<file path="config.mk">
export PLATFORM = asap7
export DESIGN_NAME = serial_adder_ctrl_flat
export DESIGN_NICKNAME = d
export VERILOG_FILES = /design/src/rtl/serial_adder_pkg.sv /design/src/rtl/serial_adder_ctrl_if.sv /design/src/rtl/serial_adder_ctrl_adder_bit_cell.sv /design/src/rtl/serial_adder_ctrl.sv /design/src/flat_wrapper.sv
export SDC_FILE = /design/constraint.sdc
export NUM_CORES = 1
export LEC_CHECK = 0
export BUFFER_PORTS_ARGS = -buffer_cell BUFx2_ASAP7_75t_R
export CAP_MARGIN = 0
export CORE_MARGIN = 1
export CORE_UTILIZATION = 44
export CORNER = WC
export DETAILED_ROUTE_END_ITERATION = 7
export PLACE_DENSITY = 0.77
export SLEW_MARGIN = 40
export SYNTH_ARGS = -nofsm -noshare
export SYNTH_HDL_FRONTEND = slang
export SYNTH_SLANG_ARGS = --single-unit
export TNS_END_PERCENT = 5
</file>
<file path="constraint.sdc">
# times in ps, capacitances in fF
create_clock -name clk -period 320 [get_ports clk]
set_input_delay 16 -clock clk [delete_from_list [all_inputs] [get_ports clk]]
set_output_delay 16 -clock clk [all_outputs]
set_load 0.5 [all_outputs]
</file>
<file path="src/rtl/serial_adder_pkg.sv">
// Shared types and defaults for the bit-serial adder controller.
package serial_adder_pkg;
    typedef enum logic [1:0] {IDLE, RUN, DONE} state_t;
    localparam int WIDTH_DEFAULT = 8;
endpackage

</file>
<file path="src/rtl/serial_adder_ctrl_if.sv">
// Operand/result handshake bundle for serial_adder_ctrl.
// The op field exists only when SERIAL_ADDER_SUB_EN is defined.
//
// Handshake: a transfer happens on the rising clk edge where valid && ready
// are both high. A source holds valid and its payload stable until that edge.
// A sink may change ready at any time. Neither side waits for the other's
// valid/ready before asserting its own.
interface serial_adder_ctrl_if #(parameter int WIDTH = 8);
    logic             in_valid;
    logic             in_ready;
    logic [WIDTH-1:0] a;
    logic [WIDTH-1:0] b;
`ifdef SERIAL_ADDER_SUB_EN
    logic             op;
`endif
    logic             out_valid;
    logic             out_ready;
    logic [WIDTH-1:0] sum;
    logic             cout;

`ifdef SERIAL_ADDER_SUB_EN
    modport master (output in_valid, a, b, op, out_ready,
                    input  in_ready, out_valid, sum, cout);
    modport slave  (input  in_valid, a, b, op, out_ready,
                    output in_ready, out_valid, sum, cout);
`else
    modport master (output in_valid, a, b, out_ready,
                    input  in_ready, out_valid, sum, cout);
    modport slave  (input  in_valid, a, b, out_ready,
                    output in_ready, out_valid, sum, cout);
`endif
endinterface

</file>
<file path="src/rtl/serial_adder_ctrl_adder_bit_cell.sv">
// One-bit full adder built from two half-adder stages and an OR.
module adder_bit_cell (
    input  logic a,
    input  logic b,
    input  logic cin,
    output logic s,
    output logic cout
);
    logic p1;
    logic g1;
    logic g2;

    assign p1   = a ^ b;
    assign g1   = a & b;
    assign s    = p1 ^ cin;
    assign g2   = p1 & cin;
    assign cout = g1 | g2;
endmodule

</file>
<file path="src/rtl/serial_adder_ctrl.sv">
// Bit-serial WIDTH-bit adder: one shared full-adder cell, LSB first, one bit per clock.
// Define SERIAL_ADDER_SUB_EN to add the op input (op=1 computes a-b mod 2^WIDTH).
module serial_adder_ctrl
    import serial_adder_pkg::*;
#(
    parameter int WIDTH = WIDTH_DEFAULT,
    localparam int CNT_W = $clog2(WIDTH)
) (
    input  logic                 clk,
    input  logic                 rst,
    serial_adder_ctrl_if.slave   bus,
    output logic                 busy,
    output state_t               dbg_state
);
    localparam logic [CNT_W-1:0] LAST_IDX = CNT_W'(WIDTH - 1);

    state_t           state;
    logic [CNT_W-1:0] idx;
    logic             carry;
    logic [WIDTH-1:0] ra;
    logic [WIDTH-1:0] rb;
    logic [WIDTH-1:0] sum_r;
    logic             cout_r;
    logic             out_valid_r;
    logic             in_ready_r;
    logic             cell_s;
    logic             cell_c;
    logic             load_op;

`ifdef SERIAL_ADDER_SUB_EN
    assign load_op = bus.op;
`else
    assign load_op = 1'b0;
`endif

    adder_bit_cell u_cell (
        .a    (ra[0]),
        .b    (rb[0]),
        .cin  (carry),
        .s    (cell_s),
        .cout (cell_c)
    );

    always_ff @(posedge clk) begin
        if (rst) begin
            state       <= IDLE;
            idx         <= '0;
            carry       <= 1'b0;
            ra          <= '0;
            rb          <= '0;
            sum_r       <= '0;
            cout_r      <= 1'b0;
            out_valid_r <= 1'b0;
            in_ready_r  <= 1'b1;
        end else begin
            case (state)
                IDLE: begin
                    if (bus.in_valid && in_ready_r) begin
                        // Subtract is a + ~b + 1: invert b once here and seed the carry.
                        ra         <= bus.a;
                        rb         <= load_op ? ~bus.b : bus.b;
                        carry      <= load_op;
                        idx        <= '0;
                        in_ready_r <= 1'b0;
                        state      <= RUN;
                    end
                end
                RUN: begin
                    sum_r <= {cell_s, sum_r[WIDTH-1:1]};
                    ra    <= ra >> 1;
                    rb    <= rb >> 1;
                    carry <= cell_c;
                    if (idx == LAST_IDX) begin
                        idx         <= '0;
                        cout_r      <= cell_c;
                        out_valid_r <= 1'b1;
                        state       <= DONE;
                    end else begin
                        idx <= idx + 1'b1;
                    end
                end
                DONE: begin
                    if (out_valid_r && bus.out_ready) begin
                        out_valid_r <= 1'b0;
                        in_ready_r  <= 1'b1;
                        state       <= IDLE;
                    end
                end
                default: begin
                    state      <= IDLE;
                    in_ready_r <= 1'b1;
                end
            endcase
        end
    end

    assign bus.in_ready  = in_ready_r;
    assign bus.out_valid = out_valid_r;
    assign bus.sum       = sum_r;
    assign bus.cout      = cout_r;
    assign busy          = (state != IDLE);
    assign dbg_state     = state;
endmodule
</file>
<file path="src/flat_wrapper.sv">
// flat-port wrapper written by rule: the top's interface ports become plain ports
module serial_adder_ctrl_flat import serial_adder_pkg::*;
#(
    parameter int WIDTH = WIDTH_DEFAULT,
    localparam int CNT_W = $clog2(WIDTH)
)
  (clk, rst, busy, dbg_state, bus_in_valid, bus_a, bus_b, bus_out_ready, bus_in_ready, bus_out_valid, bus_sum, bus_cout);
  serial_adder_ctrl_if #(.WIDTH(WIDTH)) bus_i ();
  input  logic clk;
  input  logic rst;
  output logic busy;
  output state_t dbg_state;
  input wire logic [$bits(bus_i.in_valid)-1:0] bus_in_valid;
  input wire logic [$bits(bus_i.a)-1:0] bus_a;
  input wire logic [$bits(bus_i.b)-1:0] bus_b;
  input wire logic [$bits(bus_i.out_ready)-1:0] bus_out_ready;
  output wire logic [$bits(bus_i.in_ready)-1:0] bus_in_ready;
  output wire logic [$bits(bus_i.out_valid)-1:0] bus_out_valid;
  output wire logic [$bits(bus_i.sum)-1:0] bus_sum;
  output wire logic [$bits(bus_i.cout)-1:0] bus_cout;
  assign bus_i.in_valid = bus_in_valid;
  assign bus_i.a = bus_a;
  assign bus_i.b = bus_b;
  assign bus_i.out_ready = bus_out_ready;
  assign bus_in_ready = bus_i.in_ready;
  assign bus_out_valid = bus_i.out_valid;
  assign bus_sum = bus_i.sum;
  assign bus_cout = bus_i.cout;
  serial_adder_ctrl #(.WIDTH(WIDTH)) u_core (.clk(clk), .rst(rst), .bus(bus_i), .busy(busy), .dbg_state(dbg_state));
endmodule
</file>
==> metrics.md, run 1 <==
| Metric | Value |
|---|---|
| Status | complete, but fails checks |
| Violated checks | setup timing |
| # placed instances | 283 |
| Yosys reg bits | 33 |
| Worst-margin pin slew | 146.6 ps |
| Synth Instances | 221 |
| Async SR Flop Fraction | 0 |
| Syn nets | 242 |
| Core area | 57.97 µm² |
| Arrival time at the worst endpoint | 373 ps |
| Cts bufs inserted | 5 |
| Clock latency on the worst-skew pair | 75 ps |
| Clock skew after layout | 8.068 ps |
| CP endpoint kind | flip-flop |
| Starting Density | 0.4500 |
| DP Wirelength | 317.1 µm |
| Lkg Pwr | 346.9 nW |
| Fin cells | 297 |
| Routability cong. | 0.5085 |
| Final Max Tran Viols | 0 |
| Reg-to-reg slack, setup | -0.6 ps |
| DIE HEIGHT | 9.699 µm |
| WL final | 444 µm |
| TritonCTS clock tree | done |
| Max Clk Rate | 3.120 GHz |
| Top area cells in the synthesized netlist | DFFHQNx1, AO21x1, OA211x2 |
| Fillers | 311 |
| Syn. warnings | 1 |
| CTS clk-pin slew, worst paths | 46 ps |
| Root Driver | BUFx2 |
| I/O Buffers | 33 |
| Slew margin rel. | 0.5419 |
| Worst hold path class | in2reg |
| Final nets | 261 |
| Total number of vias | 1842 |
| Clk network pwr share | 0.269 |
| Final hold slack | 5.256 ps |
| Tot Pwr | 0.2327 mW |
| Cell Pwr Density | 8051 nW/µm² |
| Violation count after the first detailed-route iteration | 40 |
| Seq pwr share | 0.479 |
| Post-layout util | 0.4985 |
| Vias/cell | 6.202 |
| Pint | 0.1720 mW |
| Num rows | 28 |
| Mapped Area | 26.08 µm² |
| CTS H-tree lvls | 2 |
| Final Setup Violations | 1 |
| Unrepaired setup endpoints after global routing | yes |
| Yosys cell types | 20 |
| Final hold viol count | 0 |
| DRT Pass-1 Iters | 3 |
| Post-route ant nets | 0 |
| Die width | 9.699 µm |
| Avg Inst Size Synth | 0.1180 µm² |
| Yosys top cell by area | DFFHQNx1 |
| Synth cell count leaders | AO21x1, INVx1, BUFx2, DFFHQNx1, OA211x2 |
| GRT Util Overall | 0.05866 |
| Clock tree buffer depth | 2 |
| Setup crit start kind | flip-flop |
| Prevailing post-synth register cell | DFFHQNx1 |
| Fraction of layout cells with a size suffix above 1 | 0.4274 |
| Clk sinks | 33 |
| GRT overflow | 0 |
| Worst EP required | 372 ps |
| Critical path peak fanout | 31 |
| Final worst-path setup slack | -0.5549 ps |
| Post-route DRC | 0 |
| ANT cells | 0 |
| Vias in the first global route | 1727 |
| Sw Ratio | 0.2591 |
| Top-area cell type share of the netlist area | 0.3689 |
| DR WL/cell | 1.495 µm |
| Global-route wire length before repair | 732 µm |
| Period utilisation layout | 1.002 |
| Minimum clock period | 320.6 ps |
| Area Overhead vs Synth | 10.79% |
| Sequential fraction of the synthesis area | 0.3689 |
| Top Ports | 34 |
| Crit Path Class | reg2reg |
| Most numerous cell in the Yosys netlist | AO21x1 |
| Die area | 94.07 µm² |
| Logic pwr share | 0.252 |
| Switching power | 0.06029 mW |
| Worst vdd ir | 2321 µV |
| Max Cap Viol | 0 |
| Largest net degree at the start of global routing | 32 |
cell usage in the layout (no fill, tap or decap), types with 2 or more instances in the layout:
cell type / netlist / routed
AND2x2: 5 / 4
AND3x1: 18 / 17
AO21x1: 37 / 36
AO32x1: 3 / 3
BUFx2: 33 / 54
BUFx3: 0 / 3
BUFx4f: 0 / 2
BUFx6f: 9 / 2
DFFHQNx1: 33 / 32
INVx1: 34 / 33
INVx3: 2 / 2
NAND2x1: 5 / 5
NOR2x1: 4 / 4
OA211x2: 26 / 26
OA21x2: 2 / 2
OAI21x1: 2 / 2
OR3x1: 3 / 3
registers in the layout, indices dropped and copies added (netlist names):
register / cells
u_core.idx: 3
u_core.rb: 8
u_core.bus.sum: 8
u_core.bus.cout: 1
u_core.bus.out_valid: 1
u_core.ra: 8
u_core.carry: 1
u_core.bus.in_ready: 1
u_core.dbg_state: 2
cells by family after synthesis:
logic type | Yosys count | share of synthesized area
AO/OA/AOI/OAI | 72 | 0.2851
AND/OR/NAND/NOR | 36 | 0.1230
buffers and inverters | 79 | 0.2152
flip-flops | 33 | 0.3689
adder cells (fa/ha/maj) | 1 | 0.007826
power groups by stage:
| stage | Combinational (mW) | Clock (mW) | Sequential [mW] |
|---|---|---|---|
| floorplan | 0.0575 | 0 | 0.116 |
| global placement | 0.0565 | 0 | 0.115 |
| detailed placement | 0.0569 | 0 | 0.115 |
| CTS | 0.0586 | 0.0633 | 0.111 |
| global route | 0.0618 | 0.0657 | 0.112 |
| finish | 0.0587 | 0.0626 | 0.111 |
metal layers:
layer  global-route usage  vias to the layer above  wire length (µm)
M1                      -                      747                 -
M2                 0.1257                      971               172
M3                 0.1116                      102               205
M4                0.01982                       22                41
M5                0.03034                        0                25
M6                      0                        0                 0
M7                      0                        -                 0
critical path, stage by stage (launching register included):
cell      delay [ps]
DFFHQNx2         122
BUFx6f            57
NAND2x2           59
OA211x2           57
stage by stage:
| step | worst slack (ps) | setup TNS, ps | cell area, µm² |
|---|---|---|---|
| final | -0.5549 | -0.5549 | 28.90 |
| after global routing | -9.240 | -108.7 | 28.90 |
| after CTS | -0.3169 | -0.3169 | 28.87 |
| after detailed placement | 5.214 | 0 | 27.56 |
| after global placement | 9.700 | 0 | 27.56 |
| after floorplan | -30.73 | -446.3 | 26.11 |
area by class of cell:
type,count,area [µm²],area share
Inverter,36,1.648,0.05701
Sequential cell,33,9.637,0.3335
Tap cell,56,1.633,0.05651
Clock buffer,8,0.8019,0.02775
Timing Repair Buffer,55,4.243,0.1468
Multi-Input combinational cell,109,10.94,0.3784
path summary, 6_finish.rpt:
check	start	endpoint	depth (start not counted)
min reg2reg	u_core.rb[7]$_SDFFE_PP0P_	u_core.rb[7]$_SDFFE_PP0P_	2
min	bus_in_valid	u_core.dbg_state[1]$_SDFFE_PP0P_	4
max reg2reg	u_core.dbg_state[1]$_SDFFE_PP0P_	u_core.ra[5]$_SDFFE_PP0P_	3
max	u_core.dbg_state[1]$_SDFFE_PP0P_	u_core.ra[5]$_SDFFE_PP0P_	3
timing repair:
action,4_1_cts,5_1_grt
gates cloned,0,0
pin swaps,0,1
hold buffers,6,0
hold endpoints to repair,6,0
setup buffers,1,0
resized for setup,2,2
endpoints found under the setup margin,6,18
Power figures use the tool's default switching activity.
==> inputs of run 2 (changes only) <==
--- a/config.mk
+++ b/config.mk
@@ -12,8 +12,11 @@
 export CORNER = WC
 export DETAILED_ROUTE_END_ITERATION = 7
 export PLACE_DENSITY = 0.77
+export SKIP_CTS_REPAIR_TIMING = 1
 export SLEW_MARGIN = 40
 export SYNTH_ARGS = -nofsm -noshare
 export SYNTH_HDL_FRONTEND = slang
+export SYNTH_HIERARCHICAL = 1
+export SYNTH_MINIMUM_KEEP_SIZE = 0
 export SYNTH_SLANG_ARGS = --single-unit
 export TNS_END_PERCENT = 5
==> metrics.md, run 2 <==
| Metric | Value |
|---|---|
| Status | finished clean |
| Post-layout util | 0.5231 (+0.02456) |
| Final Max Tran Viols | 0 (unchanged) |
| Reg-to-reg slack, setup | 3 ps (+4 ps) |
| Post-route DRC | 0 (unchanged) |
| Critical Path Start | u_core/rb[0]$_SDFFE_PP0P_ |
| Slew margin rel. | 0.6935 (+0.1517) |
| Crit Path Class | reg2reg |
| Total number of vias | 1876 (+1.8%) |
| ANT cells | 0 (unchanged) |
| Critical path's top delay family | flip-flops |
| Cts bufs inserted | 5 (unchanged) |
| CP endpoint kind | flip-flop |
| Max Cap Viol | 0 (unchanged) |
| Worst path bufs/invs | 3 (+2) |
| Global-route wire length before repair | 731 µm (-0.14%) |
| Fraction of layout cells with a size suffix above 1 | 0.4706 (+0.04320) |
| Syn nets | 241 (-0.41%) |
| Final nets | 275 (+5.4%) |
| GRT Util Overall | 0.05893 (+0.0002715) |
| Worst path max stage delay | 88 ps (-34 ps) |
| Async SR Flop Fraction | 0 (unchanged) |
| CTS clk-pin slew, worst paths | 45 ps (about the same) |
| Minimum clock period | 316.7 ps (-3.810 ps) |
| Core area | 57.56 µm² (-0.70%) |
| Clock tree buffer depth | 2 (unchanged) |
| WL final | 439 µm (-1.1%) |
| Setup crit start kind | flip-flop |
| Largest family of logic cells by synthesized area | compound AO/OA/AOI/OAI gates |
| Vias/cell | 6.032 (-2.7%) |
| Top-area cell type share of the netlist area | 0.3697 (+0.0008267) |
| DR WL/cell | 1.412 µm (-5.6%) |
| Num rows | 28 (unchanged) |
| Final hold slack | 10.25 ps (+4.993 ps) |
| Crit-path slowest cell | DFFHQNx1 |
| DIE HEIGHT | 9.690 µm (about the same) |
| End of the critical path | u_core/bus.sum[7]$_SDFFE_PP0P_ |
| Critical path peak fanout | 2 (-94%) |
| TritonCTS clock tree | done |
| Crit Reg-Reg Startpoint | u_core/rb[0]$_SDFFE_PP0P_ |
| DRT Pass-1 Iters | 4 (+1) |
| Avg Inst Size Synth | 0.1183 µm² (+0.23%) |
| Violation count after the first detailed-route iteration | 33 (-18%) |
| I/O Buffers | 33 (unchanged) |
| Sequential fraction of the synthesis area | 0.3697 (+0.0008267) |
| Clk sinks | 33 (unchanged) |
| Most numerous cell in the Yosys netlist | AO21x1 |
| Worst hold path class | in2reg |
| Yosys top cell by area | DFFHQNx1 |
| Top Ports | 34 (unchanged) |
| Yosys reg bits | 33 (unchanged) |
| Routability cong. | 0.5006 (-1.6%) |
| Final Setup Violations | 0 (-1) |
| Commonest non-fill, non-tap cell in the layout | BUFx2 |
| Most frequent cells in the layout | BUFx2, AO21x1, DFFHQNx1 |
| Starting Density | 0.4521 (+0.002164) |
| Die area | 93.90 µm² (-0.19%) |
| Worst R2R Path Depth | 6 (+3) |
| Prevailing post-synth register cell | DFFHQNx1 |
| Root Driver | BUFx2 |
| Arrival time at the worst endpoint | 388 ps (+15 ps) |
| Worst vdd ir | 1959 µV (-16%) |
| Max Clk Rate | 3.157 GHz (+1.2%) |
| Post-synthesis simple-gate area fraction | 0.1204 (-0.002526) |
| Unrepaired setup endpoints after global routing | yes |
| Post-synthesis xor/xnor area fraction | 0 (unchanged) |
| Synth Instances | 220 (-0.45%) |
| Clock skew after layout | 7.696 ps (-0.3719 ps) |
| Period utilisation layout | 0.9898 (-0.01191) |
| Crit path depth | 6 (+3) |
| Compound-cell area share of the yosys netlist | 0.2880 (+0.002880) |
| Post-synthesis adder-cell area fraction | 0.007843 (+0.00001754) |
| Vias in the first global route | 1695 (-1.9%) |
| Post-route ant nets | 0 (unchanged) |
| DP Wirelength | 321 µm (+1.2%) |
| Syn. warnings | 34 (+33) |
| Top area cells in the synthesized netlist | DFFHQNx1, AO21x1, OA211x2 |
| Largest net degree at the start of global routing | 23 (-28%) |
| R2r endpoint | u_core/bus.sum[7]$_SDFFE_PP0P_ |
| Yosys cell types | 22 (+10%) |
| Worst-margin pin slew | 98.07 ps (-48.53 ps) |
| Cell Pwr Density | 7564 nW/µm² (-6.1%) |
| CTS H-tree lvls | 2 (unchanged) |
| Lkg Pwr | 381.7 nW (+10%) |
| GRT overflow | 0 (unchanged) |
| Area Overhead vs Synth | 15.69% |
| CP Cell Sequence | INVx2, FAx1, BUFx3, INVx3, OR3x1, OA211x2 |
| Clock latency on the worst-skew pair | 76 ps (about the same) |
| Mapped Area | 26.03 µm² (-0.23%) |
| Final hold viol count | 0 (unchanged) |
| Worst EP required | 392 ps (+19 ps) |
| Die width | 9.690 µm (about the same) |
| Synth cell count leaders | AO21x1, DFFHQNx1, INVx1 |
## run 2: cell types whose count changed in the layout (fill, tap and decap cells not counted), moves of 2 or more
cell and change:
BUFx2 +8, BUFx3 +5, INVx1 -4, INVx3 +2
INVx2 +2
## run 2: per-stage QoR
step           cell area [µm²]  TNS [ps]  instances  setup WS [ps]  total power [mW]
3_3_place_gp             27.92         0        288          2.520            0.1747
2_1_floorplan            26.03    -464.8        220         -30.55            0.1740
6_report                 30.11         0        311          3.255            0.2277
4_1_cts                  28.55    -45.64        296         -27.80            0.2242
3_5_place_dp             27.92         0        288          1.707            0.1750
5_1_grt                  30.11    -13.52        311         -5.673            0.2352
## run 2: worst reg2reg max path: cells and delay by family (launching register included)
kind / cells / stage delay, ps
DFF: 1 / 88
buffers and inverters: 3 / 70
and+or+nand+nor: 1 / 38
adders and majority gates: 1 / 65
AOI/OAI and AO/OA: 1 / 53
## run 2: worst min path at each step
stage / slack, ps / startpoint / to / depth (start not counted)
5_1_grt: 5 / bus_b[1] / u_core/rb[1]$_SDFFE_PP0P_ / 3
3_5_place_dp: 57 / rst / u_core/bus.out_valid$_SDFFE_PP0P_ / 2
2_1_floorplan: 38 / bus_in_valid / u_core/dbg_state[1]$_SDFFE_PP0P_ / 2
6_report: 10 / bus_in_valid / u_core/dbg_state[1]$_SDFFE_PP0P_ / 4
4_1_cts: -33 / rst / u_core/bus.out_valid$_SDFFE_PP0P_ / 2
3_3_place_gp: 56 / rst / u_core/bus.out_valid$_SDFFE_PP0P_ / 2
## run 2: per-layer routing
layer	track usage	share of wire	wire (µm)
M2	0.1265	0.40	175
M3	0.1116	0.47	207
M4	0.01771	0.064	28
M5	0.03298	0.062	27
M6	0	0	0
M7	0	0	0
## run 2: cells by family (layout without fill, tap and decap cells)
logic type,Yosys count,count (layout)
buf+inv,78,113
compound gates,73,73
simple gates,35,35
flops,33,33
fa+ha+maj,1,1
## run 2: where the power goes
group          leakage (nW)  switching (mW)  internal [mW]
clock network          8.49          0.0307         0.0216
registers              91.2         0.00315          0.108
logic                   282          0.0275         0.0360
total                   382          0.0614          0.166
## run 2: final cells by class
| class | count | area (µm²) |
|---|---|---|
| clock buffer | 8 | 0.6269 |
| fill | 324 | 27.45 |
| inverter | 36 | 1.735 |
| multi-input combinational | 109 | 10.83 |
| sequential | 33 | 9.637 |
| tap | 56 | 1.633 |
| timing repair buffer | 69 | 5.642 |
==> inputs of run 3 (changes only) <==
--- a/config.mk
+++ b/config.mk
@@ -7,16 +7,15 @@
 export LEC_CHECK = 0
 export BUFFER_PORTS_ARGS = -buffer_cell BUFx2_ASAP7_75t_R
 export CAP_MARGIN = 0
+export CORE_ASPECT_RATIO = 0.8
 export CORE_MARGIN = 1
 export CORE_UTILIZATION = 44
 export CORNER = WC
 export DETAILED_ROUTE_END_ITERATION = 7
-export PLACE_DENSITY = 0.77
+export PLACE_DENSITY = 0.74
 export SKIP_CTS_REPAIR_TIMING = 1
 export SLEW_MARGIN = 40
 export SYNTH_ARGS = -nofsm -noshare
 export SYNTH_HDL_FRONTEND = slang
-export SYNTH_HIERARCHICAL = 1
-export SYNTH_MINIMUM_KEEP_SIZE = 0
 export SYNTH_SLANG_ARGS = --single-unit
 export TNS_END_PERCENT = 5
==> constraint.sdc (replaced) <==
# times in ps, capacitances in fF
create_clock -name clk -period 340 [get_ports clk]
set_input_delay 17 -clock clk [delete_from_list [all_inputs] [get_ports clk]]
set_output_delay 17 -clock clk [all_outputs]
set_load 0.5 [all_outputs]
==> metrics.md, run 3 (synthesis gave the netlist of run 1 again) <==
| Metric | Value |
|---|---|
| Status | finished clean |
| Post-layout util | 0.4911 (-0.03191) |
| ANT cells | 0 (unchanged) |
| Cts bufs inserted | 5 (unchanged) |
| Fin cells | 289 (-7.1%) |
| CP endpoint kind | flip-flop |
| GRT Util Overall | 0.06039 (+0.001454) |
| DIE HEIGHT | 8.886 µm (-8.3%) |
| Clock skew after layout | 8.571 ps (+0.8753 ps) |
| Lkg Pwr | 334.3 nW (-12%) |
| Crit Reg-Reg Startpoint | u_core.dbg_state[1]$_SDFFE_PP0P_ |
| Violation count after the first detailed-route iteration | 41 (+24%) |
| WL final | 446 µm (+1.6%) |
| Crit Path Class | reg2reg |
| Worst hold path class | in2reg |
| GRT overflow | 0 (unchanged) |
| Critical Path Start | u_core.dbg_state[1]$_SDFFE_PP0P_ |
| Worst R2R Path Depth | 3 (-3) |
| Final worst-path setup slack | 15.20 ps (+11.94 ps) |
| Min-delay src | bus_in_valid |
| Final nets | 259 (-5.8%) |
| Cell Pwr Density | 7709 nW/µm² (+1.9%) |
| Area Overhead vs Synth | 8.439% |
| DP Wirelength | 318.4 µm (-0.81%) |
| I/O Buffers | 33 (unchanged) |
| Worst EP required | 394 ps (+3 ps) |
| Critical path peak fanout | 23 (+21) |
| Arrival time at the worst endpoint | 379 ps (-9 ps) |
| Post-DP Area | 27.03 µm² (-3.2%) |
| Post-route DRC | 0 (unchanged) |
| Post-Place Worst Slack | 14.31 ps (+12.61 ps) |
| Period utilisation layout | 0.9553 (-0.03453) |
| Most frequent cells in the layout | BUFx2, AO21x1, INVx1 |
| Vias/cell | 6.391 (+5.9%) |
| Minimum clock period | 324.8 ps (+8.058 ps) |
| Num rows | 25 (-11%) |
| CTS H-tree lvls | 2 (unchanged) |
| CTS clk-pin slew, worst paths | 44 ps (about the same) |
| Fin Setup TNS | 0 ps (unchanged) |
| Worst-margin pin slew | 98.05 ps (-0.02165 ps) |
| Finished Cell Area | 28.29 µm² (-6.1%) |
| Post-route ant nets | 0 (unchanged) |
| Commonest non-fill, non-tap cell in the layout | BUFx2 |
| Worst vdd ir | 2168 µV (+11%) |
| Clk sinks | 33 (unchanged) |
| Largest net degree at the start of global routing | 24 (+4.3%) |
| Max Cap Viol | 0 (unchanged) |
| Die width | 10.61 µm (+9.5%) |
| Fraction of layout cells with a size suffix above 1 | 0.4142 (-0.05636) |
| Worst Hold Endpoint | u_core.dbg_state[1]$_SDFFE_PP0P_ |
| Vias in the first global route | 1685 (-0.59%) |
| Clock tree buffer depth | 2 (unchanged) |
| Starting Density | 0.4529 (+0.0007968) |
| Fillers | 304 (-6.2%) |
| Die area | 94.26 µm² (+0.39%) |
| Core area | 57.59 µm² (about the same) |
| Final Setup Violations | 0 (unchanged) |
| Cells on Worst Hold Path | 4 (unchanged) |
| DRT Pass-1 Iters | 4 (unchanged) |
| # placed instances | 275 (-4.5%) |
| Routability cong. | 0.5049 (+0.86%) |
| Max Clk Rate | 3.079 GHz (-2.5%) |
| Global-route wire length before repair | 731 µm (unchanged) |
| Total number of vias | 1847 (-1.5%) |
| Unrepaired setup endpoints after global routing | no |
| Reg-to-reg slack, setup | 15 ps (+12 ps) |
| Slew margin rel. | 0.6936 (about the same) |
| Setup crit start kind | flip-flop |
| TritonCTS clock tree | done |
| Top Ports | 34 (unchanged) |
| DR WL/cell | 1.543 µm (+9.3%) |
| Final hold viol count | 0 (unchanged) |
| Clock latency on the worst-skew pair | 76 ps (about the same) |
| Final Max Tran Viols | 0 (unchanged) |
| R2r endpoint | u_core.rb[5]$_SDFFE_PP0P_ |
| Root Driver | BUFx2 |
-- run 3: cell types whose count changed in the layout (fill, tap and decap cells not counted), sizes merged --
| cell | delta |
|---|---|
| AND4 | -1 |
| NOR2 | -1 |
| NAND2 | +1 |
| OA21 | -1 |
| AND2 | +1 |
| AOI21 | -1 |
| BUF | -16 |
| OR3 | -1 |
| AND3 | +2 |
| AOI211 | +1 |
-- run 3: worst max-delay path by stage --
stage / to / slack, ps / cells after the start
2_1_floorplan: u_core.ra[1]$_SDFFE_PP0P_ / -11 / 7
4_1_cts: u_core.ra[6]$_SDFFE_PP0P_ / 10 / 5
3_3_place_gp: u_core.rb[5]$_SDFFE_PP0P_ / 20 / 5
5_1_grt: u_core.rb[3]$_SDFFE_PP0P_ / 4 / 3
3_5_place_dp: u_core.ra[0]$_SDFFE_PP0P_ / 14 / 5
6_report: u_core.rb[5]$_SDFFE_PP0P_ / 15 / 3
-- run 3: area by class of cell --
class,instances,area [µm²],share of cell area
inverters,36,1.633,0.05773
well taps,50,1.458,0.05155
multi-input cells,109,10.86,0.3840
repair buffers,53,3.893,0.1376
flip-flops and latches,33,9.637,0.3407
clock buffers,8,0.8019,0.02835
-- run 3: per-layer routing --
layer	vias to the layer above	global-route usage	routed length, µm
M7	-	0	0
M6	0	0	0
M5	0	0.02152	16
M4	23	0.02689	49
M3	125	0.1036	195
M2	956	0.1445	183
M1	743	-	-
-- run 3: where the power goes --
group	internal, mW	switching (mW)	total, mW	leakage (nW)
combinational	0.0289	0.0245	0.0535	230
clock	0.0296	0.0301	0.0598	12.7
sequential	0.102	0.00273	0.105	91.1
total	0.160	0.0573	0.218	334
-- run 3: metrics by stage --
step	hold slack, ps	power [mW]
global route	5.263	0.2251
CTS	-31.89	0.2180
detailed placement	60.02	0.1610
floorplan	35.55	0.1631
finish	8.020	0.2180
global placement	59.35	0.1608
-- run 3: critical path, cell delays in order, from the launching register on --
cell,delay (ps)
DFFHQNx2,113
BUFx3,64
NAND2x2,68
OA211x2,59
